Note: the PDK is modified. The flow below ran on ASAP7 with modified .lib files, in which the cells' delays, pin capacitances and power were randomly rescaled. The results are therefore not those of the original ASAP7. The other PDK files (.lef, .gds, wire RC) are unchanged.

[src/rtl/dmem_arb_pkg.sv]
// Shared types and constants for the dmem arbiter.
package dmem_arb_pkg;

  typedef enum logic [1:0] {
    OWN_NONE = 2'd0,
    OWN0     = 2'd1,
    OWN1     = 2'd2
  } owner_t;

  localparam int PORT_CPU     = 0;
  localparam int PORT_LD      = 1;
  localparam int DEF_MAX_HOLD = 4;

  function automatic logic [15:0] sat_inc16(input logic [15:0] v);
    return (v == 16'hFFFF) ? v : v + 16'd1;
  endfunction

endpackage

[src/rtl/dmem_arbiter_rr_pick2.sv]
// Combinational 2-way round-robin picker; on contention the port that was not granted last wins.
module rr_pick2 (
  input  logic [1:0] req,
  input  logic       last,
  output logic [1:0] gnt
);

  always_comb begin
    gnt = '0;
    case (req)
      2'b01:   gnt = 2'b01;
      2'b10:   gnt = 2'b10;
      2'b11:   gnt = last ? 2'b01 : 2'b10;
      default: gnt = '0;
    endcase
  end

endmodule

[src/rtl/dmem_arbiter.sv]
// Two-port arbiter sharing the single-port dmem between the core (port 0) and the loader (port 1).
// Optional statistics counters are enabled with DMEM_ARB_STATS_EN.
module dmem_arbiter
  import dmem_arb_pkg::*;
#(
  parameter int N        = 16,
  parameter int AW       = 16,
  parameter int MAX_HOLD = DEF_MAX_HOLD
) (
  input  logic          clk,
  input  logic          reset_n,
  input  logic          req0,
  input  logic          we0,
  input  logic          lock0,
  input  logic [AW-1:0] addr0,
  input  logic [N-1:0]  wdata0,
  output logic          gnt0,
  output logic          stall0,
  output logic          rvalid0,
  output logic [N-1:0]  rdata0,
  input  logic          req1,
  input  logic          we1,
  input  logic          lock1,
  input  logic [AW-1:0] addr1,
  input  logic [N-1:0]  wdata1,
  output logic          gnt1,
  output logic          rvalid1,
  output logic [N-1:0]  rdata1,
  output logic [AW-1:0] mem_addr,
  output logic          mem_we,
  output logic [N-1:0]  mem_wdata,
  input  logic [N-1:0]  mem_rdata
`ifdef DMEM_ARB_STATS_EN
  ,
  output logic [15:0]   grant_cnt0,
  output logic [15:0]   grant_cnt1,
  output logic [15:0]   conflict_cnt
`endif
);

  localparam int HW = $clog2(MAX_HOLD + 1);
  localparam logic [HW-1:0] HOLD_MAX = HW'(MAX_HOLD);

  owner_t        owner;
  logic          last;
  logic [HW-1:0] hold_cnt;
  logic [1:0]    req;
  logic [1:0]    rr_gnt;
  logic [1:0]    gnt;

  assign req = {req1, req0};

  rr_pick2 u_rr (
    .req  (req),
    .last (last),
    .gnt  (rr_gnt)
  );

  // Owner keeps the port unless its hold budget is spent while the other side waits.
  always_comb begin
    gnt = rr_gnt;
    if (owner == OWN0 && req0 && (!req1 || hold_cnt < HOLD_MAX))
      gnt = 2'b01;
    else if (owner == OWN1 && req1 && (!req0 || hold_cnt < HOLD_MAX))
      gnt = 2'b10;
    if (!reset_n)
      gnt = '0;
  end

  assign gnt0   = gnt[PORT_CPU];
  assign gnt1   = gnt[PORT_LD];
  assign stall0 = req0 & ~gnt0;

  always_comb begin
    mem_addr  = addr0;
    mem_wdata = wdata0;
    mem_we    = gnt0 & we0;
    if (gnt1) begin
      mem_addr  = addr1;
      mem_wdata = wdata1;
      mem_we    = we1;
    end
    if (!reset_n) begin
      mem_addr  = '0;
      mem_wdata = '0;
      mem_we    = 1'b0;
    end
  end

  always_ff @(posedge clk or negedge reset_n) begin
    if (!reset_n) begin
      owner    <= OWN_NONE;
      last     <= 1'b1;
      hold_cnt <= '0;
      rvalid0  <= 1'b0;
      rvalid1  <= 1'b0;
      rdata0   <= '0;
      rdata1   <= '0;
    end else begin
      if (|gnt)
        last <= gnt1;

      rvalid0 <= gnt0 & ~we0;
      rvalid1 <= gnt1 & ~we1;
      if (gnt0 & ~we0)
        rdata0 <= mem_rdata;
      if (gnt1 & ~we1)
        rdata1 <= mem_rdata;

      // Acquiring grant already counts toward the hold budget if the other side is waiting.
      case (owner)
        OWN_NONE: begin
          if (gnt0 && lock0) begin
            owner    <= OWN0;
            hold_cnt <= req1 ? HW'(1) : '0;
          end else if (gnt1 && lock1) begin
            owner    <= OWN1;
            hold_cnt <= req0 ? HW'(1) : '0;
          end
        end
        OWN0: begin
          if (gnt0 && lock0) begin
            if (req1 && hold_cnt != HOLD_MAX)
              hold_cnt <= hold_cnt + HW'(1);
          end else begin
            owner    <= OWN_NONE;
            hold_cnt <= '0;
          end
        end
        OWN1: begin
          if (gnt1 && lock1) begin
            if (req0 && hold_cnt != HOLD_MAX)
              hold_cnt <= hold_cnt + HW'(1);
          end else begin
            owner    <= OWN_NONE;
            hold_cnt <= '0;
          end
        end
        default: begin
          owner    <= OWN_NONE;
          hold_cnt <= '0;
        end
      endcase
    end
  end

`ifdef DMEM_ARB_STATS_EN
  always_ff @(posedge clk or negedge reset_n) begin
    if (!reset_n) begin
      grant_cnt0   <= '0;
      grant_cnt1   <= '0;
      conflict_cnt <= '0;
    end else begin
      if (gnt0)
        grant_cnt0 <= sat_inc16(grant_cnt0);
      if (gnt1)
        grant_cnt1 <= sat_inc16(grant_cnt1);
      if (req0 && req1)
        conflict_cnt <= sat_inc16(conflict_cnt);
    end
  end
`endif

endmodule

[config.mk]
export PLATFORM = asap7
export DESIGN_NAME = dmem_arbiter
export DESIGN_NICKNAME = d
export VERILOG_FILES = /design/src/rtl/dmem_arb_pkg.sv /design/src/rtl/dmem_arbiter_rr_pick2.sv /design/src/rtl/dmem_arbiter.sv
export SDC_FILE = /design/constraint.sdc
export NUM_CORES = 1
export LEC_CHECK = 0
export BC_NLDM_LIB_FILES = /design/modified/asap7sc7p5t_AO_RVT_FF_nldm_211120.lib /design/modified/asap7sc7p5t_INVBUF_RVT_FF_nldm_220122.lib /design/modified/asap7sc7p5t_OA_RVT_FF_nldm_211120.lib /design/modified/asap7sc7p5t_SIMPLE_RVT_FF_nldm_211120.lib /design/modified/asap7sc7p5t_SEQ_RVT_FF_nldm_220123.lib
export BUFFER_PORTS_ARGS = -buffer_cell BUFx2_ASAP7_75t_R
export CAP_MARGIN = 20
export CELL_PAD_IN_SITES_DETAIL_PLACEMENT = 0
export CELL_PAD_IN_SITES_GLOBAL_PLACEMENT = 1
export CORE_ASPECT_RATIO = 1.1
export CORE_MARGIN = 1
export CORE_UTILIZATION = 30
export CORNER = BC
export DETAILED_ROUTE_END_ITERATION = 12
export PLACE_DENSITY_LB_ADDON = 0.1
export SYNTH_ARGS = -nofsm -noshare
export SYNTH_HDL_FRONTEND = slang
export SYNTH_SLANG_ARGS = --single-unit
[constraint.sdc]
# times in ps, capacitances in fF
create_clock -name clk -period 220 [get_ports clk]
set_input_delay 11 -clock clk [delete_from_list [all_inputs] [get_ports clk]]
set_output_delay 11 -clock clk [all_outputs]
set_load 2 [all_outputs]
[asap7_excerpts/config.mk]
# From asap7/config.mk (excerpt)
# A value set with ?= is a default, which the design's own settings replace.
export DONT_USE_CELLS          = *x1p*_ASAP7* *xp*_ASAP7*
export DONT_USE_CELLS          += SDF* ICG*
export IO_PLACER_H             ?= M4
export IO_PLACER_V             ?= M5
export PLACE_DENSITY ?= 0.60
export MIN_ROUTING_LAYER       ?= M2
export MIN_CLK_ROUTING_LAYER   ?= M4
export MAX_ROUTING_LAYER       ?= M7
[asap7_excerpts/tech.lef]
# From asap7/lef/asap7_tech_1x_201209.lef (excerpt)
LAYER M1
  TYPE ROUTING ;
  DIRECTION VERTICAL ;
  PITCH 0.036 ;
  WIDTH 0.018 ;
END M1
LAYER M2
  TYPE ROUTING ;
  DIRECTION HORIZONTAL ;
  WIDTH 0.018 ;
  PITCH 0.045 0.036 ;
END M2
LAYER M3
  TYPE ROUTING ;
  DIRECTION VERTICAL ;
  PITCH 0.036 ;
  WIDTH 0.018 ;
END M3
LAYER M4
  TYPE ROUTING ;
  DIRECTION HORIZONTAL ;
  PITCH 0.048 ;
  WIDTH 0.024 ;
END M4
LAYER M5
  TYPE ROUTING ;
  DIRECTION VERTICAL ;
  PITCH 0.048 ;
  WIDTH 0.024 ;
END M5
LAYER M6
  TYPE ROUTING ;
  DIRECTION HORIZONTAL ;
  PITCH 0.064 ;
  WIDTH 0.032 ;
END M6
LAYER M7
  TYPE ROUTING ;
  DIRECTION VERTICAL ;
  PITCH 0.064 ;
  WIDTH 0.032 ;
  TYPE ROUTING ;
  DIRECTION VERTICAL ;
END M7
# From asap7/lef/asap7sc7p5t_28_R_1x_220121a.lef (excerpt)
SITE asap7sc7p5t
  CLASS CORE ;
  SIZE 0.054 BY 0.270 ;
END asap7sc7p5t
[asap7_excerpts/setRC.tcl]
# From asap7/setRC.tcl (excerpt)
# kohm/um and fF/um, for estimates until the routed wires are extracted.
set_layer_rc -layer M2 -resistance 4.62311E-02 -capacitance 1.84542E-01
set_layer_rc -layer M3 -resistance 3.63251E-02 -capacitance 1.53955E-01
set_layer_rc -layer M4 -resistance 2.03083E-02 -capacitance 1.89434E-01
set_layer_rc -layer M5 -resistance 1.93005E-02 -capacitance 1.71593E-01
set_layer_rc -layer M6 -resistance 1.18619E-02 -capacitance 1.76146E-01
set_layer_rc -layer M7 -resistance 1.25311E-02 -capacitance 1.47030E-01
set_wire_rc -signal -resistance 3.23151E-02 -capacitance 1.73323E-01
set_wire_rc -clock -resistance 5.13971E-02 -capacitance 1.44549E-01
[asap7_excerpts/modified/cells.lib]
/* Modified .lib (not the original ASAP7 values) */
/* Excerpt of the modified library that the flow read. It holds, for a selection of cell families,
   the type with the most total area after synthesis (run 1). It also covers part of the worst setup
   path after synthesis (run 1). Some of that path's arcs have their delay table, with only the
   index points near the path's slews and loads. Where several tables fit an arc's edges, the
   slowest sets its delay; tables that set no delay on this path are left out. Further tables are
   examples, with their first few index points only. Units and nominal conditions, the same in each
   file, are given once. Everything else is left out. */
/* /design/modified/asap7sc7p5t_AO_RVT_FF_nldm_211120.lib (modified) */
library (asap7sc7p5t_AO_RVT_FF_nldm_211120) {
  delay_model : table_lookup;
  capacitive_load_unit (1,ff);
  leakage_power_unit : "1pW";
  time_unit : "1ps";
  voltage_unit : "1V";
  nom_voltage : 0.77;
  lu_table_template (delay_template_7x7_x1) {
    variable_1 : input_net_transition;
    variable_2 : total_output_net_capacitance;
  }
  power_lut_template (power_template_7x7_x1) {
    variable_1 : input_transition_time;
    variable_2 : total_output_net_capacitance;
  }
  cell (AO21x1_ASAP7_75t_R) {
    area : 0.08748;
    leakage_power () {
      value : 59.871;
    }
    pin (Y) {
      direction : output;
      function : "(A1 * A2) + (B)";
      internal_power () {
        related_pin : "B";
        when : "(!A1 * !A2)";
        rise_power (power_template_7x7_x1) {
          index_1 ("5, 10, 20");
          index_2 ("0.72, 1.44, 2.88");
          values ( \
            "0.115844, 0.121293, 0.12602", \
            "0.110281, 0.114766, 0.119658", \
            "0.107024, 0.111089, 0.116256" \
          );
        }
      }
    }
    pin (A1) {
      direction : input;
      capacitance : 0.731609;
    }
    pin (A2) {
      direction : input;
      capacitance : 0.748324;
    }
    pin (B) {
      direction : input;
      capacitance : 0.748666;
    }
  }
  cell (AO221x1_ASAP7_75t_R) {
    area : 0.1458;
    pin (Y) {
      direction : output;
      function : "(A1 * A2) + (B1 * B2) + (C)";
      timing () {
        related_pin : "B1";
        timing_sense : positive_unate;
        timing_type : combinational;
        when : "(A1 * !A2 * B2 * !C)";
        cell_rise (delay_template_7x7_x1) {
          index_1 ("20, 40");
          index_2 ("2.88, 5.76, 11.52");
          values ( \
            "23.9125, 30.7043, 43.6933", \
            "27.4846, 34.3796, 47.3946" \
          );
        }
      }
    }
    pin (A1) {
      direction : input;
      capacitance : 0.61879;
    }
    pin (A2) {
      direction : input;
      capacitance : 0.57845;
    }
    pin (B1) {
      direction : input;
      capacitance : 0.673113;
    }
    pin (B2) {
      direction : input;
      capacitance : 0.634351;
    }
    pin (C) {
      direction : input;
      capacitance : 0.630606;
    }
  }
}
/* /design/modified/asap7sc7p5t_INVBUF_RVT_FF_nldm_220122.lib (modified) */
library (asap7sc7p5t_INVBUF_RVT_FF_nldm_211120) {
  lu_table_template (delay_template_7x7_x1) {
    variable_1 : input_net_transition;
    variable_2 : total_output_net_capacitance;
  }
  cell (BUFx2_ASAP7_75t_R) {
    area : 0.0729;
    leakage_power () {
      value : 74.8016;
    }
    pin (Y) {
      direction : output;
      function : "A";
    }
    pin (A) {
      direction : input;
      capacitance : 0.784777;
    }
  }
  cell (BUFx3_ASAP7_75t_R) {
    area : 0.08748;
    pin (Y) {
      direction : output;
      function : "A";
      timing () {
        related_pin : "A";
        timing_sense : positive_unate;
        timing_type : combinational;
        cell_rise (delay_template_7x7_x1) {
          index_1 ("20, 40, 80");
          index_2 ("2.88, 5.76, 11.52");
          values ( \
            "19.4195, 22.6378, 28.4809", \
            "23.4526, 26.7072, 32.6528", \
            "28.7023, 32.0445, 38.0127" \
          );
        }
      }
    }
    pin (A) {
      direction : input;
      capacitance : 0.943178;
    }
  }
  cell (INVx1_ASAP7_75t_R) {
    area : 0.04374;
    leakage_power () {
      value : 20.5482;
    }
    pin (Y) {
      direction : output;
      function : "!A";
      timing () {
        related_pin : "A";
        timing_sense : negative_unate;
        timing_type : combinational;
        cell_rise (delay_template_7x7_x1) {
          index_1 ("20, 40, 80, 160");
          index_2 ("1.44, 2.88");
          values ( \
            "12.479, 17.3602", \
            "16.6171, 23.156", \
            "22.4534, 31.1699", \
            "30.5697, 42.1834" \
          );
        }
      }
    }
    pin (A) {
      direction : input;
      capacitance : 0.977714;
    }
  }
}
/* /design/modified/asap7sc7p5t_OA_RVT_FF_nldm_211120.lib (modified) */
library (asap7sc7p5t_OA_RVT_FF_nldm_211120) {
  lu_table_template (delay_template_7x7_x1) {
    variable_1 : input_net_transition;
    variable_2 : total_output_net_capacitance;
  }
  cell (OA21x2_ASAP7_75t_R) {
    area : 0.10206;
    pin (Y) {
      direction : output;
      function : "(A1 * B) + (A2 * B)";
      timing () {
        related_pin : "B";
        timing_sense : positive_unate;
        timing_type : combinational;
        when : "(A1 * !A2)";
        cell_rise (delay_template_7x7_x1) {
          index_1 ("5, 10");
          index_2 ("1.44, 2.88, 5.76");
          values ( \
            "12.0032, 13.8909, 17.1311", \
            "12.6826, 14.5691, 17.8096" \
          );
        }
      }
    }
    pin (A1) {
      direction : input;
      capacitance : 0.77913;
    }
    pin (A2) {
      direction : input;
      capacitance : 0.817097;
    }
    pin (B) {
      direction : input;
      capacitance : 0.801764;
    }
  }
  cell (OAI21x1_ASAP7_75t_R) {
    area : 0.11664;
    leakage_power () {
      value : 98.9006;
    }
    pin (Y) {
      direction : output;
      function : "(!A1 * !A2) + (!B)";
    }
    pin (A1) {
      direction : input;
      capacitance : 1.5614;
    }
    pin (A2) {
      direction : input;
      capacitance : 1.35944;
    }
    pin (B) {
      direction : input;
      capacitance : 1.7374;
    }
  }
}
/* /design/modified/asap7sc7p5t_SIMPLE_RVT_FF_nldm_211120.lib (modified) */
library (asap7sc7p5t_SIMPLE_RVT_FF_nldm_250407) {
  lu_table_template (delay_template_7x7) {
    variable_1 : input_net_transition;
    variable_2 : total_output_net_capacitance;
  }
  power_lut_template (power_template_7x7) {
    variable_1 : input_transition_time;
    variable_2 : total_output_net_capacitance;
  }
  cell (AND3x1_ASAP7_75t_R) {
    area : 0.08748;
    cell_leakage_power : 69.6409;
    leakage_power () {
      value : 69.6409;
    }
    pin (Y) {
      direction : output;
      function : "(A * B * C)";
      internal_power () {
        related_pin : "C";
        rise_power (power_template_7x7) {
          index_1 ("5, 10");
          index_2 ("0.72, 1.44, 2.88");
          values ( \
            "0.271594, 0.278969, 0.28787", \
            "0.263585, 0.270881, 0.279809" \
          );
        }
      }
    }
    pin (A) {
      direction : input;
      capacitance : 0.908118;
    }
    pin (B) {
      direction : input;
      capacitance : 0.851301;
    }
    pin (C) {
      direction : input;
      capacitance : 0.89713;
    }
  }
  cell (AND4x1_ASAP7_75t_R) {
    area : 0.10206;
    pin (Y) {
      direction : output;
      function : "(A * B * C * D)";
      timing () {
        related_pin : "D";
        timing_sense : positive_unate;
        timing_type : combinational;
        cell_rise (delay_template_7x7) {
          index_1 ("5, 10, 20");
          index_2 ("0.72, 1.44, 2.88");
          values ( \
            "24.9872, 28.3362, 33.9531", \
            "25.6796, 29.0255, 34.6353", \
            "26.8861, 30.2316, 35.837" \
          );
        }
      }
    }
    pin (A) {
      direction : input;
      capacitance : 0.91405;
    }
    pin (B) {
      direction : input;
      capacitance : 0.853264;
    }
    pin (C) {
      direction : input;
      capacitance : 0.850834;
    }
    pin (D) {
      direction : input;
      capacitance : 0.875778;
    }
  }
  cell (NAND2x1_ASAP7_75t_R) {
    area : 0.08748;
    cell_leakage_power : 43.0835;
    leakage_power () {
      value : 43.0835;
    }
    pin (Y) {
      direction : output;
      function : "(!A) + (!B)";
      timing () {
        related_pin : "A";
        timing_sense : negative_unate;
        timing_type : combinational;
        cell_rise (delay_template_7x7) {
          index_1 ("5, 10, 20");
          index_2 ("0.72, 1.44");
          values ( \
            "6.35905, 8.0009", \
            "7.70306, 9.35472", \
            "10.0813, 12.0465" \
          );
        }
      }
    }
    pin (A) {
      direction : input;
      capacitance : 1.07898;
    }
    pin (B) {
      direction : input;
      capacitance : 1.08055;
    }
  }
  cell (NOR2x1_ASAP7_75t_R) {
    area : 0.08748;
    cell_leakage_power : 48.6253;
    leakage_power () {
      value : 48.6253;
    }
    pin (Y) {
      direction : output;
      function : "(!A * !B)";
      timing () {
        related_pin : "A";
        timing_sense : negative_unate;
        timing_type : combinational;
        cell_rise (delay_template_7x7) {
          index_1 ("5, 10, 20");
          index_2 ("0.72, 1.44");
          values ( \
            "8.58054, 10.9695", \
            "10.1218, 12.587", \
            "12.1074, 15.0466" \
          );
        }
      }
    }
    pin (A) {
      direction : input;
      capacitance : 1.42717;
    }
    pin (B) {
      direction : input;
      capacitance : 1.44649;
    }
  }
  cell (OR3x1_ASAP7_75t_R) {
    area : 0.08748;
    cell_leakage_power : 64.798;
    leakage_power () {
      value : 64.798;
    }
    pin (Y) {
      direction : output;
      function : "(A) + (B) + (C)";
      timing () {
        related_pin : "A";
        timing_sense : positive_unate;
        timing_type : combinational;
        cell_rise (delay_template_7x7) {
          index_1 ("5, 10");
          index_2 ("0.72, 1.44");
          values ( \
            "6.89002, 8.32561", \
            "7.86062, 9.29803" \
          );
        }
      }
    }
    pin (A) {
      direction : input;
      capacitance : 0.634084;
    }
    pin (B) {
      direction : input;
      capacitance : 0.594791;
    }
    pin (C) {
      direction : input;
      capacitance : 0.62688;
    }
  }
  cell (TIEHIx1_ASAP7_75t_R) {
    area : 0.04374;
    cell_leakage_power : 0.518908;
    leakage_power () {
      value : 0.518908;
    }
    pin (H) {
      direction : output;
      function : "1";
    }
  }
}
/* /design/modified/asap7sc7p5t_SEQ_RVT_FF_nldm_220123.lib (modified) */
library (asap7sc7p5t_SEQ_RVT_FF_nldm_220123) {
  lu_table_template (delay_template_7x7) {
    variable_1 : input_net_transition;
    variable_2 : total_output_net_capacitance;
  }
  power_lut_template (passive_power_template_7x1) {
    variable_1 : input_transition_time;
  }
  cell (DFFASRHQNx1_ASAP7_75t_R) {
    area : 0.37908;
    leakage_power () {
      value : 183.044;
    }
    pin (QN) {
      direction : output;
      function : "IQN";
      timing () {
        related_pin : "CLK";
        timing_sense : non_unate;
        timing_type : rising_edge;
        cell_fall (delay_template_7x7) {
          index_1 ("5, 10");
          index_2 ("5.76, 11.52");
          values ( \
            "68.2318, 87.0301", \
            "70.0891, 88.8867" \
          );
        }
      }
    }
    pin (CLK) {
      direction : input;
      capacitance : 0.538373;
      internal_power () {
        when : "(!D * !RESETN * !SETN * !QN)";
        rise_power (passive_power_template_7x1) {
          index_1 ("5, 10");
          values ( \
            "0.26091, 0.257135" \
          );
        }
      }
    }
    pin (D) {
      direction : input;
      capacitance : 0.667069;
    }
    pin (RESETN) {
      direction : input;
      capacitance : 0.859113;
    }
    pin (SETN) {
      direction : input;
      capacitance : 1.24597;
    }
    ff (IQN,IQNN) {
      clear : "!SETN";
      clocked_on : "CLK";
      next_state : "!D";
      preset : "!RESETN";
    }
  }
}
# results with the modified .lib
After elaboration in Yosys (flattened, before gate mapping)
Index checks and enable logic that the tools add are counted.

storage, ports and cells
  bits in registers = 40
  input bits = 88

cells by class
  add/subtract/negate cells = 1
  order comparisons = 1
  eq/ne operators = 11
  mux-type cells = 25
  bitwise operators = 7
  reductions and logical operators = 16

operator list
  kind                 number
  $mux 16              4
  $mux 3               6
  $mux 2               8
  $pmux 2 s3           2
  $pmux 3 s3           1
  $logic_and 1x1->1    8
  $eq 2x2->1 const B   3
  $ne 3x2->1 const B   2
  $ne 3x3->1 const B   2
  $reduce_and 3->1     2
  $and 1x1->1          4
  $eq 2x1->1 const B   2
  $mux 1               4
  $ne 2x2->1 const B   2
  $add 3x1->3 const B  1
  $lt 3x3->1 const B   1
  $not 1->1            3
  $logic_not 1->1      2
  $logic_not 2->1      1
  $logic_or 1x1->1     2
  $reduce_or 2->1      1

Depth between registers and ports, before layout
Gate-level depths: netlist (run 1).

  depth in word-level cells = 10
  depth in mapped cells = 8
  gate-level depth less buffers = 7

Modules after synthesis
Synthesis (run 1) repeated with hierarchy kept, for this count alone.

unflattened totals
  cells, all modules = 292
  area total of the unflattened synthesis = 35.838 um^2

modules (own cells, without submodules)
  module        times used  cells each  area an instance (um^2)  seq. area each (um^2)
  dmem_arbiter  1           289         35.561                   15.163
  rr_pick2      1           3           0.277                    0.000

Worst setup path before layout (run 1)
OpenSTA, ideal clock, no wires.

  kind = register to register
  from = reg owner[0]
  to = reg hold_cnt[0]
  setup time = 17.6 ps
  arrival time = 220.5 ps
  data required time = 202.4 ps
  setup slack = -18.1 ps
  cell stages (with the launch flop) = 8
  cells stage by stage = DFFASRHQNx1 INVx1 AO21x1 AND4x1 BUFx3 AO221x1 AO21x1 OA21x2

on the way
  longest elaborated chain between the ends = 9

ends and longest elaborated chain
  what                                                                    RTL line                                 source
  start, declared                                                         dmem_arbiter.sv:44                       owner_t owner;
  start signal, assigned                                                  dmem_arbiter.sv:92                       owner <= OWN_NONE;
  start signal, assigned                                                  dmem_arbiter.sv:114                      owner <= OWN0;
  start signal, assigned                                                  dmem_arbiter.sv:117                      owner <= OWN1;
  $eq 2x2->1                                                              dmem_arbiter.sv:64, dmem_arbiter.sv:111
  $logic_and 1x1->1 (2 in series)                                         dmem_arbiter.sv:64                       else if (owner == OWN1 && req1 && (!req0 || hold_cnt < HOLD_MAX))
  $mux 2                                                                  dmem_arbiter.sv:64
  $mux 2                                                                  dmem_arbiter.sv:62                       if (owner == OWN0 && req0 && (!req1 || hold_cnt < HOLD_MAX))
  $mux 2                                                                  dmem_arbiter.sv:66                       if (!reset_n)
  $logic_and 1x1->1 (on tied branches)                                    --
  $ne 3x3->1 (no source line) (tied with other cells)                     --
  $reduce_and 3->1 (no source line) / $pmux 3 s3 (equally long branches)  --
  end signal, assigned                                                    dmem_arbiter.sv:115                      hold_cnt <= req1 ? HW'(1) : '0;
  end signal, assigned                                                    dmem_arbiter.sv:118                      hold_cnt <= req0 ? HW'(1) : '0;
  end signal, assigned                                                    dmem_arbiter.sv:124                      hold_cnt <= hold_cnt + HW'(1);
  end, declared                                                           dmem_arbiter.sv:46                       logic [HW-1:0] hold_cnt;

Several ways; a longest one is shown, not always the timed one.
A chain may end at the register's enable or synchronous reset.

Final worst setup path (run 1)
  from = reg owner[0]
  to = out stall0

on the way
  longest elaborated chain between the ends = 8

ends and longest elaborated chain
  what                             RTL line            source
  $eq 2x2->1                       dmem_arbiter.sv:64
  $logic_and 1x1->1 (2 in series)  dmem_arbiter.sv:64
  $mux 2                           dmem_arbiter.sv:64
  $mux 2 *                         dmem_arbiter.sv:62
  $mux 2 *                         dmem_arbiter.sv:66
  $not 1->1 *                      dmem_arbiter.sv:72  assign stall0 = req0 & ~gnt0;
  $and 1x1->1 *                    dmem_arbiter.sv:72
  end, declared                    dmem_arbiter.sv:18  output logic stall0,

Mark *: on every way between the ends. The rest lies on a longest branch, timed or not.

Cells and area after synthesis (run 1), for the excerpt's cell types
instances and area
  cell                           number  area (um^2)
  DFFASRHQNx1                    40      15.163
  AO21x1                         65      5.686
  AND3x1                         51      4.461
  INVx1                          43      1.881
  NOR2x1                         18      1.575
  BUFx2                          13      0.948
  NAND2x1                        6       0.525
  OAI21x1                        3       0.350
  OA21x2                         3       0.306
  BUFx3                          3       0.262
  OR3x1                          3       0.262
  AND4x1                         2       0.204
  AO221x1                        1       0.146
  TIEHIx1                        1       0.044
  types not in the excerpt (15)  22      2.916
  all cells                      274     34.730

Worst setup path after synthesis (run 1), arc by arc
OpenSTA, ideal clock, no wires.

start of the path
  kind = register to register
  launch clock arrival = 0.0 ps

arcs
  cell         pins     edges       input transition (ps)  fanout  output load (fF)  arc delay (ps)  arrival at the output (ps)
  DFFASRHQNx1  CLK->QN  rise->fall  0.0                    6       6.44              68.6            68.6
  INVx1        A->Y     fall->rise  52.7                   3       2.43              23.5            92.1
  AO21x1       A1->Y    rise->rise  28.9                   3       2.62              18.1            110.1
  AND4x1       D->Y     rise->rise  16.1                   3       2.81              35.1            145.2
  BUFx3        A->Y     rise->rise  26.3                   10      8.75              27.0            172.2
  AO221x1      B1->Y    rise->rise  23.1                   4       2.91              24.5            196.7
  AO21x1       A1->Y    rise->rise  18.8                   1       0.80              12.5            209.2
  OA21x2       B->Y     rise->rise  7.4                    1       0.67              11.3            220.5

at the end point
  arrival time = 220.5 ps
  data required time = 202.4 ps
  setup slack = -18.1 ps

# results with the modified .lib
==> results of run 1 <==
what timing repair did:
action                                  4_1_cts  5_1_grt
pin swaps                                     4        3
gates resized for setup                      46       12
hold buffers                                 53        2
setup buffers                                 7        1
endpoints found under the setup margin       60       72
cloned                                        5        2
endpoints found under the hold margin        75        2
Yosys cell counts:
| master | number | share of area |
|---|---|---|
| AND2x2 | 4 | 0.010 |
| AND3x1 | 51 | 0.13 |
| AND4x1 | 2 | 0.0059 |
| AND4x2 | 1 | 0.0034 |
| AO211x2 | 2 | 0.013 |
| AO21x1 | 65 | 0.16 |
| AO221x1 | 1 | 0.0042 |
| AO32x1 | 1 | 0.0034 |
| AOI21x1 | 1 | 0.0034 |
| AOI22x1 | 2 | 0.0084 |
| BUFx2 | 13 | 0.027 |
| BUFx3 | 3 | 0.0076 |
| BUFx4f | 1 | 0.0034 |
| BUFx6f | 1 | 0.0042 |
| DFFASRHQNx1 | 40 | 0.44 |
| INVx1 | 43 | 0.054 |
| INVx2 | 1 | 0.0017 |
| NAND2x1 | 6 | 0.015 |
| NAND2x2 | 1 | 0.0042 |
| NOR2x1 | 18 | 0.045 |
| NOR2x2 | 1 | 0.0042 |
| OA211x2 | 2 | 0.0067 |
| OA21x2 | 3 | 0.0088 |
| OA31x2 | 1 | 0.0063 |
| OAI21x1 | 3 | 0.010 |
| OAI22x1 | 2 | 0.0084 |
| OR3x1 | 3 | 0.0076 |
| OR4x1 | 1 | 0.0029 |
| TIEHIx1 | 1 | 0.0013 |
area by class of cell:
class                      instances  area share
timing repair buffer             250       0.346
multi-input combinational        171       0.278
sequential                        40       0.259
tap                               82      0.0408
inverter                          44      0.0338
tie                               40      0.0299
clock buffer                       7      0.0119
clock inverter                     1    0.000995
metrics by stage:
stage / utilization / power (mW) / hold WS (ps)
2_1_floorplan: - / 0.531 / -20.2
3_3_place_gp: 0.453 / 0.690 / 25.5
3_5_place_dp: 0.453 / 0.691 / 25.5
4_1_cts: 0.512 / 0.894 / 0.0133
5_1_grt: 0.519 / 0.930 / 5.67
6_report: 0.519 / 0.893 / 7.02
logic make-up (layout without fill, tap and decap cells):
logic type / after synthesis / in the layout
AO/OA/AOI/OAI: 83 / 83
buffers and inverters: 62 / 302
flip-flops: 40 / 40
other: 1 / 40
AND/OR/NAND/NOR: 88 / 88
report_power, final:
part / switching, mW / internal (mW) / leakage, nW
logic: 0.234 / 0.212 / 23.9
clock network: 0.0984 / 0.0637 / 0.460
registers: 0.0465 / 0.239 / 4.34
total: 0.379 / 0.514 / 28.6
layout by cell type, fill, tap and decap left out, types with 4 or more instances in the layout:
cell type,instances
AND3x1,51
INVx1,41
BUFx3,45
NAND2x1,4
NOR2x1,17
AO21x1,65
BUFx4,5
DFFASRHQNx1,40
AND2x2,4
BUFx2,188
BUFx6f,15
TIEHIx1,40
state kept, by name, summed over array words and instances (netlist names):
name and cells:
last 1, rvalid1 1, rdata0 16, rdata1 16
rvalid0 1, hold_cnt 3, owner 2
per-layer routing:
metal,track usage,share of wire,up-vias
M2,0.158,0.33,1898
M1,-,-,1432
M5,0.0500,0.085,0
M4,0.0415,0.12,92
M3,0.163,0.47,261
M7,0,0,-
M6,0,0,0
worst paths after layout:
check / slack (ps) / cells after the start / endpoint / startpoint
min in group asynchronous: 13 / 4 / hold_cnt[2] / reset_n
min reg2reg: 54 / 1 / last / last
min: 7 / 4 / owner[1] / lock1
max reg2reg: -32 / 9 / hold_cnt[0] / owner[0]
max: -45 / 7 / stall0 / owner[0]
max in group asynchronous: 152 / 4 / last / reset_n
critical path, cell delays in order, from the launching register on:
cell         delay (ps)
DFFASRHQNx1          62
BUFx3                24
INVx1                14
AO21x1               18
AND4x2               36
BUFx6f               20
NOR2x2               10
BUFx3                19
==> impl_metrics.tcl, run 1 <==
set metrics [dict create \
    powerDensity_nw_per_um2 15200 \
    nNetsFinal 640 \
    mappedNetlistArea_um2 34.7 \
    dp_cells 557 \
    synth_comb_area_leader "compound AO/OA/AOI/OAI gates" \
    ir_worst_vdd_mv 5.68 \
    min_path_type "primary input to flop" \
    grt_pass1_wl_um 1750 \
    initial_core_util 0.307 \
    fin_tns_setup_ps -2370 \
    violations "setup timing" \
    m3_wirelength_um 529 \
    wire_per_inst_um 1.78 \
    cts_made_buffers 5 \
    clkLatencyLatePin_ps 49 \
    cp.arrival_ps 254 \
    grt_max_degree 38 \
    num_antenna_cells 0 \
    clock-root-buffer "BUFx4" \
    critPathKind "flop to output pin" \
    wl_m4_um 131 \
    clk_pin_slew_ps 20 \
    wl_m2_um 373 \
    synth_compound_area_frac 0.237 \
    multi_input_area_um2 16.3 \
    regArea_um2 15.2 \
    placed_area_um2 51.2 \
    cts_tree "built" \
    slew_violations 0 \
    synth-seq-cells 40 \
    maxCapViolCount 0 \
    min_period_over_period 1.21 \
    rsz0062_at_grt "true" \
    cp-end-kind "output pin" \
    crit_fanout 3 \
    relSlewSlack 0.648 \
    drc 0 \
    hold_viol 0 \
    die_h_um 13.3 \
    overflow 0 \
    fmax_mhz 3770 \
    outcome "finished with violations" \
    fillCellCount 695 \
    core-area_um2 113 \
    rows 41 \
    syn_inst 274 \
    die_x_um 12.3 \
    synth_simple_gate_area_share 0.227 \
    synth_xor_area_frac 0 \
    drive_above_1_share 0.508 \
    hpwl_um 836 \
    cts.sinks 40 \
    tightest_slew_ps 113 \
    drt_iter0_markers 41 \
    clock_path_buffers 2 \
    ios 158 \
    setup_viol 72 \
    cp.required_ps 209 \
    cp-start-kind "flop" \
    place_ws_ps -10.5 \
    cts.htree.levels 2 \
    drtPass1Iterations 3 \
    area_delta_synth_final_pct 68.8 \
    first_global_vias 3603 \
    post-route-cell-area_um2 58.6 \
    routed-via-count 3683 \
    p_leak_nw 28.6 \
    yosysWarnings 1 \
    fin_worst_skew_ps 3.29 \
    die_area_um2 163 \
    antenna_left 0 \
    wirelength_um 1130 \
    synth_adder_area_share 0 \
    synth_cell_types 29 \
    yosysSeqAreaShare 0.437 \
    vias_per_cell 5.80 \
    stdcell_count 635 \
    avgSynthCellArea_um2 0.127 \
    period_needed_ps 265 \
    port_buffers 157 \
    fin_ws_ps -45.1 \
    grt_usage 0.0833 \
    place_congestion 0.584 \
]
No activity file was read; power rests on OpenSTA's default activity.
==> run 2, diff against run 1 <==
Settings changed: CORE_UTILIZATION 30 to 33.
Clock period 220 ps to 246 ps, I/O delays scaled along.
# results with the modified .lib
==> impl_metrics.tcl, run 2 (same netlist as run 1, synthesis figures left out) <==
set metrics [dict create \
    wl_m4_um 144 \
    slew_violations 0 \
    ir_worst_vdd_mv 4.39 \
    vias_per_cell 5.81 \
    min_period_over_period 1.09 \
    grt_usage 0.0896 \
    grt_pass1_wl_um 1750 \
    ios 158 \
    clock_path_buffers 2 \
    overflow 0 \
    min_path_type "primary input to async pin" \
    die_area_um2 150 \
    tightest_slew_ps 185 \
    routed-via-count 3662 \
    core-area_um2 102 \
    p_leak_nw 28.2 \
    clock-root-buffer "BUFx2" \
    wire_per_inst_um 1.81 \
    setup_viol 37 \
    area_delta_synth_final_pct 68.5 \
    port_buffers 157 \
    grt_max_degree 59 \
    fmax_mhz 3720 \
    crit_fanout 9 \
    clkLatencyLatePin_ps 48 \
    drt_iter0_markers 97 \
    cts_tree "built" \
    top_layer "M5" \
    critPathKind "flop to output pin" \
    antenna_left 0 \
    crit_family "flip-flops" \
    cp.required_ps 234 \
    fin_ws_ps -22.9 \
    fin_worst_skew_ps 4.92 \
    final_cell_mix "192 x BUFx2, 64 x AO21x1, 50 x AND3x1, 45 x BUFx3, 43 x INVx1" \
    cp.arrival_ps 257 \
    relSlewSlack 0.422 \
    first_global_vias 3673 \
    top_regs "rdata0 x16, rdata1 x16, hold_cnt x3" \
    drc 0 \
    outcome "finished with violations" \
    hold_viol 3 \
    cts.htree.levels 2 \
    cts_made_buffers 5 \
    drive_above_1_share 0.505 \
    initial_core_util 0.339 \
    holdWs_ps -0.487 \
    m3_wirelength_um 537 \
    crit_path_cell_trace "AND2x2, AO211x2, NAND2x2, BUFx6f, AND3x1, AO21x1, BUFx3" \
    nNetsFinal 639 \
    layout_commonest_cell "BUFx2" \
    powerDensity_nw_per_um2 13600 \
    fillCellCount 636 \
    die_x_um 11.8 \
    rsz0062_at_grt "true" \
    cp_slowest_cell "DFFASRHQNx1" \
    critical_path_buf_inv_count 2 \
    place_congestion 0.572 \
    clk_pin_slew_ps 33 \
    period_needed_ps 269 \
    violations "hold timing, setup timing" \
    cp-end-kind "output pin" \
    multi_input_area_um2 16.7 \
    die_h_um 12.8 \
    maxCapViolCount 0 \
    cts.sinks 40 \
    drtPass1Iterations 3 \
    wirelength_um 1140 \
    slowest_delay_ps 69 \
    regArea_um2 15.2 \
    num_antenna_cells 0 \
    cp-start-kind "flop" \
    hpwl_um 814 \
    wl_m2_um 362 \
    fin_tns_setup_ps -720 \
    rows 39 \
]
run 2: cell count changes in the layout (fill, tap and decap cells not counted), sizes merged:
cell | before | now
NAND2 | 7 | 8
NOR2 | 19 | 20
BUF | 257 | 254
run 2: path summary, 6_finish.rpt:
path	start	endpoint	slack (ps)	cells after the start
max in group asynchronous	reset_n	last	142	3
worst min register to register	rdata0[5]	rdata0[5]	56	2
worst max-delay path	owner[0]	mem_addr[8]	-23	7
worst max register to register	owner[0]	rdata0[11]	-0.3	7
worst min-delay path	reset_n	hold_cnt[2]	-0.5	3
min in group clk	lock1	owner[1]	7	4
run 2: through the flow:
step           cell area, um2  setup slack [ps]  power, mW  cells  utilization
2_1_floorplan            36.4              7.89      0.474    313            -
6_report                 58.5             -22.9      0.796    630        0.572
3_3_place_gp             50.4              16.8      0.614    546        0.492
4_1_cts                  57.4             -23.6      0.789    621        0.561
3_5_place_dp             50.4              15.5      0.615    546        0.492
5_1_grt                  58.5             -34.5      0.826    630        0.572
run 2: area by class of cell:
type	instances	share of cell area
Timing Repair Buffer	247	0.342
Multi-Input combinational cell	173	0.286
Sequential cell	40	0.259
Tap cell	78	0.0389
Inverter	44	0.0336
Tie cell	40	0.0299
Clock buffer	7	0.00947
Clock inverter	1	0.000997
run 2: worst min-delay path, stage by stage:
cell and delay, ps:
BUFx2 12, BUFx2 16, BUFx3 48
run 2: per-layer routing:
| metal | vias to the layer above | GRT usage |
|---|---|---|
| M6 | 0 | 0 |
| M1 | 1432 | - |
| M7 | - | 0 |
| M5 | 0 | 0.0490 |
| M2 | 1889 | 0.168 |
| M4 | 91 | 0.0495 |
| M3 | 250 | 0.176 |
run 2: repair_timing:
action / CTS / global route
setup endpoints to repair: 36 / 63
pin swaps: 3 / 15
endpoints found under the hold margin: 43 / 1
cloned: 5 / 4
gates resized for setup: 55 / 9
setup buffers: 6 / 4
hold buffers: 56 / 1
run 2: report_power, final:
| group | switching [mW] | internal, mW | leakage, nW |
|---|---|---|---|
| Sequential | 0.0461 | 0.214 | 4.34 |
| Combinational | 0.212 | 0.196 | 23.6 |
| Clock | 0.0900 | 0.0383 | 0.320 |
==> run 3, diff against run 2 <==
Settings changed: CAP_MARGIN 20 to unset, SKIP_CTS_REPAIR_TIMING set to 1.
# results with the modified .lib
==> impl_metrics.tcl, run 3 (same netlist as run 1, synthesis figures left out) <==
set metrics [dict create \
    outcome "finished with violations" \
    violations "setup timing" \
    min_path_type "primary input to flop" \
    tightest_slew_ps 171 \
    top_regs "rdata0 x16, rdata1 x16, hold_cnt x3" \
    crit_fanout 6 \
    cts_tree "built" \
    grt_pass1_wl_um 1580 \
    grt_max_degree 59 \
    multi_input_area_um2 16.3 \
    relSlewSlack 0.467 \
    drive_above_1_share 0.490 \
    clock-root-buffer "BUFx2" \
    hold_viol 0 \
    fin_worst_skew_ps 4.92 \
    fmax_mhz 3720 \
    hold_end "rdata1[6]" \
    die_area_um2 150 \
    placed_area_um2 50.4 \
    wirelength_um 1100 \
    crit_family "flip-flops" \
    cts.sinks 40 \
    m3_wirelength_um 515 \
    worstHoldStart "mem_rdata[6]" \
    regArea_um2 15.2 \
    slew_violations 0 \
    first_global_vias 3248 \
    p_leak_nw 27.3 \
    min_path_cells 4 \
    clk_pin_slew_ps 33 \
    cts.htree.levels 2 \
    slowest_delay_ps 69 \
    routed-via-count 3605 \
    fin_ws_ps -22.9 \
    post-route-cell-area_um2 57.5 \
    clock_path_buffers 2 \
    powerDensity_nw_per_um2 13600 \
    num_antenna_cells 0 \
    die_h_um 12.8 \
    cp.required_ps 234 \
    cts_made_buffers 5 \
    core-area_um2 102 \
    maxCapViolCount 0 \
    clkLatencyLatePin_ps 48 \
    nNetsFinal 632 \
    drt_iter0_markers 64 \
    initial_core_util 0.339 \
    stdcell_count 623 \
    layout_commonest_cell "BUFx2" \
    top_layer "M5" \
    setup_viol 58 \
    wire_per_inst_um 1.76 \
    rows 39 \
    overflow 0 \
    critical_path_buf_inv_count 2 \
    die_x_um 11.8 \
    r2r-end "rdata1[7]" \
    total_power_uw 783 \
    critPathKind "flop to output pin" \
    rrSetupSlack_ps -4 \
    place_congestion 0.572 \
    dp_cells 546 \
    final_cell_mix "193 x BUFx2, 65 x AO21x1, 51 x AND3x1, 43 x INVx1" \
    drtPass1Iterations 4 \
    crit_path_cell_trace "AND2x2, AO211x2, NAND2x2, BUFx4f, AND3x1, AO21x1, BUFx2" \
    min_period_over_period 1.09 \
    vias_per_cell 5.79 \
    cp_slowest_cell "DFFASRHQNx1" \
    fillCellCount 622 \
    port_buffers 157 \
    final_util 0.562 \
    ir_worst_vdd_mv 4.33 \
    cp-end-kind "output pin" \
    hpwl_um 814 \
    wl_m2_um 347 \
    reg2reg_depth 8 \
    grt_usage 0.0819 \
    drc 0 \
    holdWs_ps 2.69 \
    antenna_left 0 \
    area_delta_synth_final_pct 65.7 \
    cp-start-kind "flop" \
    reg2reg_from "owner[0]" \
    period_needed_ps 269 \
    rsz0062_at_grt "true" \
    ios 158 \
    cp.arrival_ps 257 \
    wl_m4_um 144 \
]
==> run 3: changes by cell type in the layout (fill, tap and decap cells not counted) <==
cell	previous run	this run
AND3x1	50	51
AO21x2	1	0
AND3x4	1	0
NOR2x2	5	2
NAND2x2	2	1
AO21x1	64	65
NOR2x1	15	17
BUFx2	192	193
NAND2x1	6	7
BUFx3	45	38
==> run 3: worst max path at each step <==
stage | startpoint | endpoint | slack [ps] | cells past startpoint
after floorplan | owner[0] | hold_cnt[0] | 8 | 7
after global placement | owner[0] | rdata0[3] | 17 | 7
after detailed placement | owner[0] | rdata0[3] | 15 | 7
after CTS | owner[0] | mem_addr[3] | -43 | 7
after global routing | hold_cnt[2] | mem_addr[1] | -34 | 8
final | owner[0] | mem_wdata[0] | -23 | 7
==> run 3: layout make-up <==
class,instances,area share
clock inverter,1,0.00101
clock buffer,7,0.00963
inverter,44,0.0342
timing repair buffer,241,0.339
tap,78,0.0395
tie,40,0.0304
multi-input combinational,172,0.283
sequential,40,0.264
==> run 3: power breakdown <==
part	leakage [nW]	switching [mW]	internal (mW)
registers	4.34	0.0437	0.214
logic	22.7	0.208	0.190
clock network	0.320	0.0896	0.0383
==> run 3: layer usage <==
metal / global-route usage / vias up
M1: - / 1417
M2: 0.159 / 1844
M3: 0.148 / 253
M4: 0.0508 / 91
M5: 0.0515 / 0
M6: 0 / 0
M7: 0 / -
==> run 3: worst min-delay path, cell delays in order <==
cell and delay [ps]:
BUFx2 12, BUFx2 14, BUFx2 16, AO21x1 14
==> run 3: through the flow <==
stage | setup WS (ps) | setup TNS (ps)
3_3_place_gp | 16.8 | 0
4_1_cts | -42.8 | -1334
5_1_grt | -34.2 | -1341
2_1_floorplan | 7.89 | 0
3_5_place_dp | 15.5 | 0
6_report | -22.9 | -751
